==> src/rtl/alu_result_skid_pkg.sv <==
// alu_result_skid_pkg: shared defaults, FSM state encoding and entry layout helper
//   DEF_DATA_W/DEF_REG_W/DEF_CNT_W : default widths for result, rd index and stall counter
//   state_t                        : EMPTY=00, ONE=01, FULL=10
//   entry_w()                      : width of the packed entry {result,rd,wren,ovf,neq,lt}
package alu_result_skid_pkg;
  localparam int DEF_DATA_W = 32;
  localparam int DEF_REG_W = 5;
  localparam int DEF_CNT_W = 16;
  typedef enum logic [1:0] {EMPTY = 2'b00, ONE = 2'b01, FULL = 2'b10} state_t;
  function automatic int entry_w(input int dw, input int rw);
    return dw + rw + 4;
  endfunction
endpackage

==> src/rtl/alu_result_entry.sv <==
// alu_result_entry: resettable packed-entry register with load enable
//   clock, resetn : clock and asynchronous active-low reset (clears q)
//   load          : capture d on the rising edge
//   d / q         : packed entry in / held entry out
module alu_result_entry #(
  parameter int W = 41
) (
  input  logic         clock,
  input  logic         resetn,
  input  logic         load,
  input  logic [W-1:0] d,
  output logic [W-1:0] q
);
  always_ff @(posedge clock or negedge resetn)
    if (!resetn) q <= '0;
    else if (load) q <= d;
endmodule

==> src/rtl/alu_result_skid.sv <==
// alu_result_skid: registered valid/ready output stage with 2-entry skid buffer for ALU results
//   clock, resetn           : clock, asynchronous active-low reset
//   in_valid/in_ready       : upstream handshake; in_ready is a register
//   in_result..in_lt        : ALU result, rd, wren and flags
//   flush                   : drops all held entries on the next edge
//   out_valid/out_ready     : writeback handshake; MAIN entry is always the head
//   out_result..out_lt      : head entry fields
//   stall_cnt               : saturating count of out_valid & !out_ready cycles
module alu_result_skid
  import alu_result_skid_pkg::*;
#(
  parameter int DATA_W = DEF_DATA_W,
  parameter int REG_W = DEF_REG_W,
  parameter int CNT_W = DEF_CNT_W
) (
  input  logic              clock,
  input  logic              resetn,
  input  logic              in_valid,
  output logic              in_ready,
  input  logic [DATA_W-1:0] in_result,
  input  logic [REG_W-1:0]  in_rd,
  input  logic              in_wren,
  input  logic              in_ovf,
  input  logic              in_neq,
  input  logic              in_lt,
  input  logic              flush,
  output logic              out_valid,
  input  logic              out_ready,
  output logic [DATA_W-1:0] out_result,
  output logic [REG_W-1:0]  out_rd,
  output logic              out_wren,
  output logic              out_ovf,
  output logic              out_neq,
  output logic              out_lt,
  output logic [CNT_W-1:0]  stall_cnt
);
  localparam int EW = entry_w(DATA_W, REG_W);
  state_t state, state_nxt;
  logic in_fire, out_fire, main_ld, skid_ld, wren_eff;
  logic [REG_W-1:0] rd_eff;
  logic [EW-1:0] in_entry, main_d, main_q, skid_q;
  assign in_fire = in_valid & in_ready;
  assign out_fire = out_valid & out_ready;
  // Overflowing results never write the register file; rd is zeroed whenever wren is.
  assign wren_eff = in_wren & ~in_ovf;
  assign rd_eff = wren_eff ? in_rd : {REG_W{1'b0}};
  assign in_entry = {in_result, rd_eff, wren_eff, in_ovf, in_neq, in_lt};
  always_ff @(posedge clock or negedge resetn)
    if (!resetn) begin
      state <= EMPTY;
      in_ready <= 1'b1;
    end else begin
      state <= state_nxt;
      in_ready <= state_nxt != FULL;
    end
  always_comb begin
    state_nxt = state;
    if (flush) state_nxt = EMPTY;
    else
      case (state)
        EMPTY: state_nxt = in_fire ? ONE : EMPTY;
        ONE: state_nxt = (in_fire && !out_fire) ? FULL : (!in_fire && out_fire) ? EMPTY : ONE;
        FULL: state_nxt = out_fire ? ONE : FULL;
        default: state_nxt = EMPTY;
      endcase
  end
  // Loads are suppressed on flush so the head fields keep their last value.
  always_comb begin
    main_ld = !flush && ((in_fire && (state == EMPTY || (state == ONE && out_fire))) || (state == FULL && out_fire));
    skid_ld = !flush && state == ONE && in_fire && !out_fire;
    main_d = state == FULL ? skid_q : in_entry;
  end
  alu_result_entry #(.W(EW)) u_main (.clock(clock), .resetn(resetn), .load(main_ld), .d(main_d), .q(main_q));
  alu_result_entry #(.W(EW)) u_skid (.clock(clock), .resetn(resetn), .load(skid_ld), .d(in_entry), .q(skid_q));
  assign out_valid = state != EMPTY;
  assign {out_result, out_rd, out_wren, out_ovf, out_neq, out_lt} = main_q;
  always_ff @(posedge clock or negedge resetn)
    if (!resetn) stall_cnt <= '0;
    else if (out_valid && !out_ready && stall_cnt != {CNT_W{1'b1}}) stall_cnt <= stall_cnt + 1'b1;
endmodule

==> config.mk <==
export PLATFORM = ihp-sg13g2
export DESIGN_NAME = alu_result_skid
export DESIGN_NICKNAME = d
export VERILOG_FILES = /design/src/rtl/alu_result_skid_pkg.sv /design/src/rtl/alu_result_entry.sv /design/src/rtl/alu_result_skid.sv
export SDC_FILE = /design/constraint.sdc
export NUM_CORES = 1
export LEC_CHECK = 0
export BUFFER_PORTS_ARGS = -buffer_cell sg13g2_buf_2
export CAP_MARGIN = 20
export CORE_AREA = 18 18 163 166
export CTS_BUF_LIST = sg13g2_buf_4
export DETAILED_ROUTE_END_ITERATION = 8
export DIE_AREA = 0 0 181 184
export GPL_TIMING_DRIVEN = 0
export SLEW_MARGIN = 10
export SYNTH_ARGS = -nofsm -noshare
export SYNTH_HDL_FRONTEND = slang
export SYNTH_SLANG_ARGS = --single-unit
==> constraint.sdc <==
create_clock -name clock -period 2 [get_ports clock]
set_clock_uncertainty 0.2 [all_clocks]
set_input_delay 0.3 -clock clock [delete_from_list [all_inputs] [get_ports clock]]
set_output_delay 0.3 -clock clock [all_outputs]
set_load 0.02 [all_outputs]
==> flow_summary.yaml, run 1 <==
die:
  dieWidth_um: 181
  die_y_um: 184
  num_tap_cells: 0
  start_util: 0.395
  rows: 38
  dieArea_mm2: 0.0333
  ioPinCount: 105
  core_mm2: 0.0208
synth:
  ys_seq_area_frac: 0.604
  syn_area_mm2: 0.00820
  synth_warnings: 1
  yosysTopAreaCell: "dfrbpq_1"
  avgSynthCellArea_um2: 24.8
  synthMuxAreaShare: 0.255
  synth_nets: 377
  synthDominantCellAreaShare: 0.604
  synth_simple_gate_area_frac: 0.0717
  synth.area.top_cells: "dfrbpq_1, mux2_1, nand2_1, xnor2_1, o21ai_1"
  yosysUniqueCellTypes: 28
  yosys.cell_count.top_type: "mux2_1"
  synth_ff_type: "dfrbpq_1"
  synth_comb_area_leader: "multiplexers"
  synth-seq-cells: 101
  synth_common_cells: "mux2_1, dfrbpq_1, nand2_1"
  synth-compound-area-share: 0.0259
  synthCells: 331
  synth_xor_area_frac: 0.0124
routing:
  wl_metal2_um: 8570
  firstDrtPassIters: 4
  drc_errors: 0
  wl_per_cell_um: 30.3
  ant_nets: 0
  metal3WireLength_um: 7530
  routed_wirelength_um: 16200
  vias_per_cell: 5.91
  wl_metal4_um: 78
  vias: 3158
  first_iter_violations: 121
  top_layer: "Metal5"
sta:
  finalSetupViolCount: 0
  hold_slack_ps: 20.8
  min_period_over_period: 0.932
  slew_viol_final: 0
  slew_headroom: 0.873
  period_minus_slack_ps: 1860
  worst_pin_slew_ps: 318
  clock.fmax_ghz: 0.537
  drv_fanout: 1
  hold_viol: 0
  rsz0062_at_grt: "false"
run:
  maxCapViolations: 0
grt:
  grt_start_max_net_pins: 17
  grt_use_total: 0.0662
  antenna_found_initial: 0
  grt_remaining_overflow: 0
  grt_pass1_vias: 3499
  grt_pass1_wl_um: 24900
power:
  p_comb_frac: 0.162
  power_frac_seq: 0.681
  clockPowerShare: 0.157
  p_sw_frac: 0.199
  ir_drop_uv: 4030
  internal-power_mw: 4.07
  p_leak_nw: 723
  power_density_mw_per_mm2: 492
  p_switching_mw: 1.01
worst_setup_path:
  end_kind: "flop"
  path_max_fanout: 8
  crit_arrival_ps: 1840
  regToRegSetupSlack_ps: 250
  start_kind: "input pin"
  worst_ep_required_time_ps: 1980
  crit_type: "in2reg"
finish:
  fin_cells: 534
  synthToLayoutAreaGrowth_pct: 26.0
  diodes: 0
  drive_gt1_frac: 0.264
  nFillCells: 1157
  fin_nets: 571
clocking:
  clock_latency_ps: 290
  cts_made_buffers: 17
  cts_root_buffer: "buf_4"
  cts_tree: "built"
  path_clk_slew_ps: 50
  post_cts.repair.setup_buffers: 0
  cts_buffer_depth: 2
  clock_sinks: 101
  htreeDepth: 4
status:
  violations: "fanout limit"
  outcome: "finished with violations"
place:
  portBuffers: 104
  dp.cells: 466
  dp_hpwl_um: 12100
  place.gp.congestion: 0.525
min_path:
  hp-class: "in2reg"
[cells by family after synthesis]
logic type	after synthesis
DFF	101
AOI/OAI and AO/OA	22
muxes	115
buffers and inverters	23
xor gates and xnor gates	7
and+or+nand+nor	63
[state kept, by name, indices dropped and copies added, names as in the netlist]
signal     count
u_main.q      41
u_skid.q      41
stall_cnt     16
state          2
in_ready       1
[cell usage in the layout (no fill, tap or decap), drive strengths merged]
master,count
nor2,8
nand3,2
mux2,115
and3,1
nor2b,7
a21oi,9
xnor2,7
buf,168
nor4,3
nand2b,3
dfrbpq,101
nand4,7
nor3,1
dlygate4sd3,40
a21o,2
inv,18
and4,2
o21ai,11
or4,3
or2,1
and2,4
nand2,21
[stage by stage]
stage	power, mW	util	setup slack, ps	cell area [um^2]	TNS (ps)
finish	5.08	0.498	136	10300	0
global route	5.29	0.498	23.4	10300	0
CTS	5.12	0.490	56.0	10200	0
detailed placement	4.28	0.451	60.1	9360	0
global placement	4.24	0.440	-25.3	9140	-658
floorplan	3.93	-	683	8200	0
[power groups by stage]
stage | combinational (mW) | clock (mW) | sequential [mW]
global placement | 0.753 | 0 | 3.49
CTS | 0.823 | 0.831 | 3.46
floorplan | 0.340 | 0 | 3.59
global route | 0.894 | 0.903 | 3.50
finish | 0.823 | 0.799 | 3.46
detailed placement | 0.782 | 0 | 3.50
[timing repair]
| item | CTS | global route |
|---|---|---|
| hold buffers | 31 | 9 |
| resized for setup | 0 | 1 |
| endpoints found under the setup margin | 0 | 6 |
| endpoints found under the hold margin | 31 | 9 |
[routing by layer]
layer	vias up	GRT usage
Metal3	19	0.111
Metal5	-	0
Metal2	1476	0.159
Metal1	1660	-
Metal4	3	0
[worst paths after layout]
path / startpoint / to / cells after the start
worst max-delay path: flush / u_skid.q[29] / 9
worst min-delay path: in_result[19] / u_skid.q[28] / 2
worst max register to register: state[1] / u_main.q[1] / 6
worst min register to register: u_skid.q[8] / u_skid.q[8] / 2
max in group asynchronous: resetn / u_skid.q[25] / 5
min in group asynchronous: resetn / u_skid.q[13] / 3
[cell type report]
type | instances | area (um^2) | share of cell area
Buffer | 16 | 221 | 0.0214
Clock inverter | 11 | 59.9 | 0.00580
Timing Repair Buffer | 175 | 1820 | 0.177
Inverter | 7 | 38.1 | 0.00369
Multi-Input combinational cell | 207 | 2990 | 0.289
Sequential cell | 101 | 4950 | 0.479
Clock buffer | 17 | 247 | 0.0239
[critical path, cell delays in order]
cell and delay, ps:
dlygate4sd3_1 350, buf_2 90, nor2_1 50, nand3_1 40, buf_2 110, buf_1 250
buf_4 190, buf_1 240, mux2_1 220
Note: power is estimated with default switching activity, not from simulation.
==> inputs of run 2 (changes only) <==
--- a/config.mk
+++ b/config.mk
@@ -12,6 +12,7 @@
 export DETAILED_ROUTE_END_ITERATION = 8
 export DIE_AREA = 0 0 181 184
 export GPL_TIMING_DRIVEN = 0
+export RECOVER_POWER = 100
 export SLEW_MARGIN = 10
 export SYNTH_ARGS = -nofsm -noshare
 export SYNTH_HDL_FRONTEND = slang
==> run 2 against run 1 <==
Compared with the run above:
- the flow still finishes with violations (fanout limit)
- clock power is essentially flat
- register-to-register slack better by 30 ps
- non-clock buffer count did not move
- die area unchanged
- routed wire length decreased by 0.54%
- cell count stayed put
- largest power group unchanged
- worst setup slack better by 8.6 ps
==> flow_summary.yaml, run 2 (synthesis results as in run 1) <==
sta:
  slew_viol_final: 0
  min_period_over_period: 0.927
  slew_headroom: 0.873
  clock.fmax_ghz: 0.539
  hold_slack_ps: 19.9
  period_minus_slack_ps: 1850
  drv_fanout: 1
  setup_tns_ps: 0
  worst_pin_slew_ps: 320
  setup_ws_ps: 145
  hold_viol: 0
  rsz0062_at_grt: "false"
  finalSetupViolCount: 0
finish:
  regArea_mm2: 0.00495
  diodes: 0
  nFillCells: 1195
  synthToLayoutAreaGrowth_pct: 23.3
  top_regs: "u_main.q x41, u_skid.q x41, stall_cnt x16"
  drive_gt1_frac: 0.127
  layout_common_cells: "mux2_1, buf_1, dfrbpq_1"
  post-route-util: 0.487
  final_common_cell: "mux2_1"
  fin_nets: 571
  multi_input_area_mm2: 0.00297
status:
  outcome: "finished with violations"
  violations: "fanout limit"
clocking:
  htreeDepth: 4
  clock_latency_ps: 290
  cts_tree: "built"
  path_clk_slew_ps: 50
  cts_root_buffer: "buf_4"
  cts_buffer_depth: 2
  cts_made_buffers: 17
  post_cts.repair.setup_buffers: 0
  clock_sinks: 101
die:
  ioPinCount: 105
  start_util: 0.395
  dieArea_mm2: 0.0333
  rows: 38
  die_y_um: 184
  dieWidth_um: 181
  core_mm2: 0.0208
  num_tap_cells: 0
routing:
  firstDrtPassIters: 4
  wl_metal4_um: 33
  ant_nets: 0
  wl_per_cell_um: 30.2
  routed_wirelength_um: 16100
  wl_metal2_um: 8570
  vias: 3159
  drc_errors: 0
  vias_per_cell: 5.92
  metal3WireLength_um: 7500
  first_iter_violations: 144
place:
  place_ws_ps: 60.1
  portBuffers: 104
  dp_hpwl_um: 12100
  place.gp.congestion: 0.525
worst_setup_path:
  worst_ep_required_time_ps: 1980
  regToRegSetupSlack_ps: 280
  cp_cell_sequence: "dlygate4sd3_1 > buf_2 > nor2_1 > nand3_1 > buf_2 > buf_1 > buf_4 > buf_1 > mux2_1"
  slowest_delay_ps: 350
  startpoint: "flush"
  start_kind: "input pin"
  r2r-start: "state[1]"
  crit_type: "in2reg"
  crit_arrival_ps: 1830
  critPathSlowestCell: "dlygate4sd3_1"
  r2r_cells: 6
  path_max_fanout: 8
  crit_end: "u_skid.q[29]"
  end_kind: "flop"
  reg2reg_to: "u_main.q[1]"
grt:
  antenna_found_initial: 0
  grt_start_max_net_pins: 17
  grt_pass1_wl_um: 24900
  grt_remaining_overflow: 0
  grt_use_total: 0.0662
  grt_pass1_vias: 3499
power:
  p_leak_nw: 726
  ir_drop_uv: 4040
  total_power_mw: 5.02
  power_density_mw_per_mm2: 496
min_path:
  hp-class: "in2reg"
run:
  maxCapViolations: 0
## run 2: cell types whose count changed in the layout (fill, tap and decap cells not counted)
cell and change:
buf_2 -64, buf_8 -4, nor2_1 +1, buf_1 +71, nor4_2 -1, buf_4 -3, nor2_2 -1, nor4_1 +1
## run 2: worst min-delay path by stage
stage	start	to	cells past startpoint
global route	in_result[19]	u_skid.q[28]	2
finish	in_result[19]	u_skid.q[28]	2
detailed placement	u_skid.q[7]	u_skid.q[7]	2
floorplan	u_skid.q[4]	u_skid.q[4]	2
global placement	u_skid.q[5]	u_skid.q[5]	2
CTS	in_result[28]	u_skid.q[37]	2
## run 2: area by class of cell
type,instances,area share
Sequential cell,101,0.490
Multi-Input combinational cell,207,0.294
Timing Repair Buffer,175,0.170
Clock buffer,17,0.0244
Buffer,16,0.0124
Clock inverter,11,0.00592
Inverter,7,0.00377
## run 2: worst max-delay path: cells and delay by family
family / cells / cell delay [ps]
AND/OR/NAND/NOR: 2 / 90
buffers and inverters: 6 / 1220
multiplexers: 1 / 220
## run 2: repair_timing
item	CTS	global route
endpoints found under the hold margin	31	9
endpoints found under the setup margin	0	6
resized for setup	0	1
hold buffers	31	9
## run 2: metrics by stage
stage,area (um^2),instances
after floorplan,8200,331
after global placement,9140,435
after detailed placement,9360,466
after CTS,10200,525
after global routing,10100,534
final,10100,534
## run 2: per-layer routing
layer   track usage  vias to the layer above  share of wire
Metal5            0                        -              0
Metal1            -                     1659              -
Metal4            0                        0         0.0020
Metal2        0.159                     1486           0.53
Metal3        0.111                       14           0.47
## run 2: report_power, final
part           switching (mW)  total, mW  internal [mW]
clock network           0.468      0.797          0.328
registers               0.161       3.46           3.30
logic                   0.370      0.762          0.392
==> inputs of run 3 (changes only) <==
--- a/config.mk
+++ b/config.mk
@@ -7,13 +7,14 @@
 export LEC_CHECK = 0
 export BUFFER_PORTS_ARGS = -buffer_cell sg13g2_buf_2
 export CAP_MARGIN = 20
-export CORE_AREA = 18 18 163 166
+export CORE_AREA = 18 18 165 168
 export CTS_BUF_LIST = sg13g2_buf_4
 export DETAILED_ROUTE_END_ITERATION = 8
-export DIE_AREA = 0 0 181 184
+export DIE_AREA = 0 0 183 186
 export GPL_TIMING_DRIVEN = 0
 export RECOVER_POWER = 100
 export SLEW_MARGIN = 10
 export SYNTH_ARGS = -nofsm -noshare
 export SYNTH_HDL_FRONTEND = slang
+export SYNTH_HIERARCHICAL = 1
 export SYNTH_SLANG_ARGS = --single-unit
==> constraint.sdc (replaced) <==
create_clock -name clock -period 1.9 [get_ports clock]
set_clock_uncertainty 0.2 [all_clocks]
set_input_delay 0.285 -clock clock [delete_from_list [all_inputs] [get_ports clock]]
set_output_delay 0.285 -clock clock [all_outputs]
set_load 0.02 [all_outputs]
==> run 3 against run 2 <==
Compared with the run above:
- the flow still finishes with violations (fanout limit)
- cell count is 2.6% lower
- critical path type unchanged
- synthesized cell count is 2.1% lower
- non-clock buffer count decreased by 7
- largest power group unchanged
- flip-flop and latch count unchanged
- critical endpoint is now u_skid/q[11]
==> flow_summary.yaml, run 3 <==
status:
  outcome: "finished with violations"
  violations: "fanout limit"
sta:
  slew_headroom: 0.810
  finalSetupViolCount: 0
  hold_slack_ps: 67.9
  setup_ws_ps: 194
  setup_tns_ps: 0
  drv_fanout: 1
  hold_viol: 0
  slew_viol_final: 0
  clock.fmax_ghz: 0.586
  worst_pin_slew_ps: 478
  min_period_over_period: 0.898
  rsz0062_at_grt: "false"
  period_minus_slack_ps: 1710
synth:
  synth-compound-area-share: 0.0175
  synth_nets: 370
  synth_xor_area_frac: 0.0103
  yosysTopAreaCell: "dfrbpq_1"
  synthCells: 324
  avgSynthCellArea_um2: 26.2
  yosysUniqueCellTypes: 25
  synth_common_cells: "mux2_1, dfrbpq_1, a21oi_1, nor2_1, buf_16"
  synth-seq-cells: 101
  yosys.cell_count.top_type: "mux2_1"
  syn_area_mm2: 0.00848
  synth.area.top_cells: "dfrbpq_1, mux2_1, buf_16, a21oi_1, nor2_1"
  synth_warnings: 5
  synth_comb_area_leader: "multiplexers"
  synth_simple_gate_area_frac: 0.0567
  synthDominantCellAreaShare: 0.584
  ys_seq_area_frac: 0.584
  synthMuxAreaShare: 0.268
  synth_ff_type: "dfrbpq_1"
clocking:
  cts_hold_buf: 36
  path_clk_slew_ps: 50
  cts_made_buffers: 17
  cts_resized: 0
  cts_buffer_depth: 2
  cts_root_buffer: "buf_4"
  htreeDepth: 4
  clock_latency_ps: 290
  post_cts.repair.setup_buffers: 0
  clock_sinks: 101
  cts_tree: "built"
die:
  rows: 39
  ioPinCount: 105
  core_mm2: 0.0216
  start_util: 0.393
  dieWidth_um: 183
  die_y_um: 186
  num_tap_cells: 0
  dieArea_mm2: 0.0340
routing:
  top_layer: "Metal4"
  vias: 2977
  firstDrtPassIters: 4
  wl_metal4_um: 146
  first_iter_violations: 141
  metal3WireLength_um: 7150
  drc_errors: 0
  ant_nets: 0
  routed_wirelength_um: 15600
  wl_per_cell_um: 30.0
  wl_metal2_um: 8300
  vias_per_cell: 5.73
grt:
  grt_pass1_vias: 3460
  grt_use_total: 0.0632
  grt_pass1_wl_um: 23900
  grt_start_max_net_pins: 17
  antenna_found_initial: 0
  grt_remaining_overflow: 0
place:
  place_ws_ps: -0.0657
  portBuffers: 103
  placed_area_mm2: 0.00962
  dp_hpwl_um: 11800
  place.gp.congestion: 0.534
min_path:
  hold_start: "in_rd[1]"
  hold_depth: 3
  hp-class: "in2reg"
  holdPathEnd: "u_skid/q[5]"
worst_setup_path:
  r2r-start: "state[1]"
  path_max_fanout: 8
  reg2reg_to: "u_main/q[28]"
  crit_type: "in2reg"
  r2r_cells: 8
  critical_path_buf_inv_count: 5
  slowest_delay_ps: 370
  start_kind: "input pin"
  regToRegSetupSlack_ps: 210
  critPathSlowestCell: "dlygate4sd3_1"
  worst_ep_required_time_ps: 1880
  crit_family: "buffers and inverters"
  end_kind: "flop"
  cp_cell_sequence: "dlygate4sd3_1 > buf_1 > or2_1 > nor2_1 > buf_16 > buf_16 > buf_1 > mux2_1"
  crit_arrival_ps: 1690
finish:
  top_regs: "u_main/q x41, u_skid/q x41, stall_cnt x16"
  nFillCells: 1210
  design_area_mm2: 0.0103
  synthToLayoutAreaGrowth_pct: 21.8
  drive_gt1_frac: 0.138
  fin_nets: 557
  layout_common_cells: "mux2_1, dfrbpq_1, buf_1"
  final_common_cell: "mux2_1"
  diodes: 0
power:
  power_density_mw_per_mm2: 514
  ir_drop_uv: 3620
  p_leak_nw: 781
  total_power_mw: 5.30
run:
  maxCapViolations: 0
-- run 3: worst max path at each step --
stage | from | to | slack (ps) | cells past startpoint
2_1_floorplan | out_ready | u_main/q[0] | 490 | 8
3_3_place_gp | resetn | u_main/q[37] | -90 | 1
3_5_place_dp | out_ready | u_main/q[8] | -0.07 | 10
4_1_cts | flush | u_skid/q[36] | 190 | 8
5_1_grt | state[1] | u_main/q[29] | 90 | 8
6_report | flush | u_skid/q[11] | 190 | 8
-- run 3: worst min-delay path: cells and delay by family --
kind                   cells  cell delay, ps
multiplexers               1             110
buffers and inverters      1              60
AND/OR/NAND/NOR            1              70
-- run 3: through the flow --
| step | util | cells |
|---|---|---|
| finish | 0.478 | 520 |
| global route | 0.478 | 520 |
| CTS | 0.487 | 520 |
| detailed placement | 0.446 | 456 |
| global placement | 0.436 | 427 |
| floorplan | - | 324 |
-- run 3: routing by layer --
metal | vias to the layer above | GRT usage
Metal1 | 1618 | -
Metal2 | 1336 | 0.154
Metal3 | 23 | 0.105
Metal4 | 0 | 0
Metal5 | - | 0
-- run 3: power by group --
| part | switching (mW) | internal [mW] | total [mW] |
|---|---|---|---|
| clock network | 0.475 | 0.345 | 0.821 |
| logic | 0.390 | 0.439 | 0.829 |
| registers | 0.177 | 3.48 | 3.65 |
-- run 3: cell type report --
class	instances	area, um^2	area share
Buffer	16	421	0.0408
Clock buffer	17	247	0.0239
Clock inverter	11	59.9	0.00580
Inverter	8	43.5	0.00422
Multi-Input combinational cell	199	2980	0.289
Sequential cell	101	4950	0.479
Timing Repair Buffer	168	1620	0.157
-- run 3: kinds of logic after synthesis --
group / after synthesis
AOI/OAI and AO/OA: 16
xor gates and xnor gates: 6
buffers and inverters: 24
DFF: 101
muxes: 125
and+or+nand+nor: 52
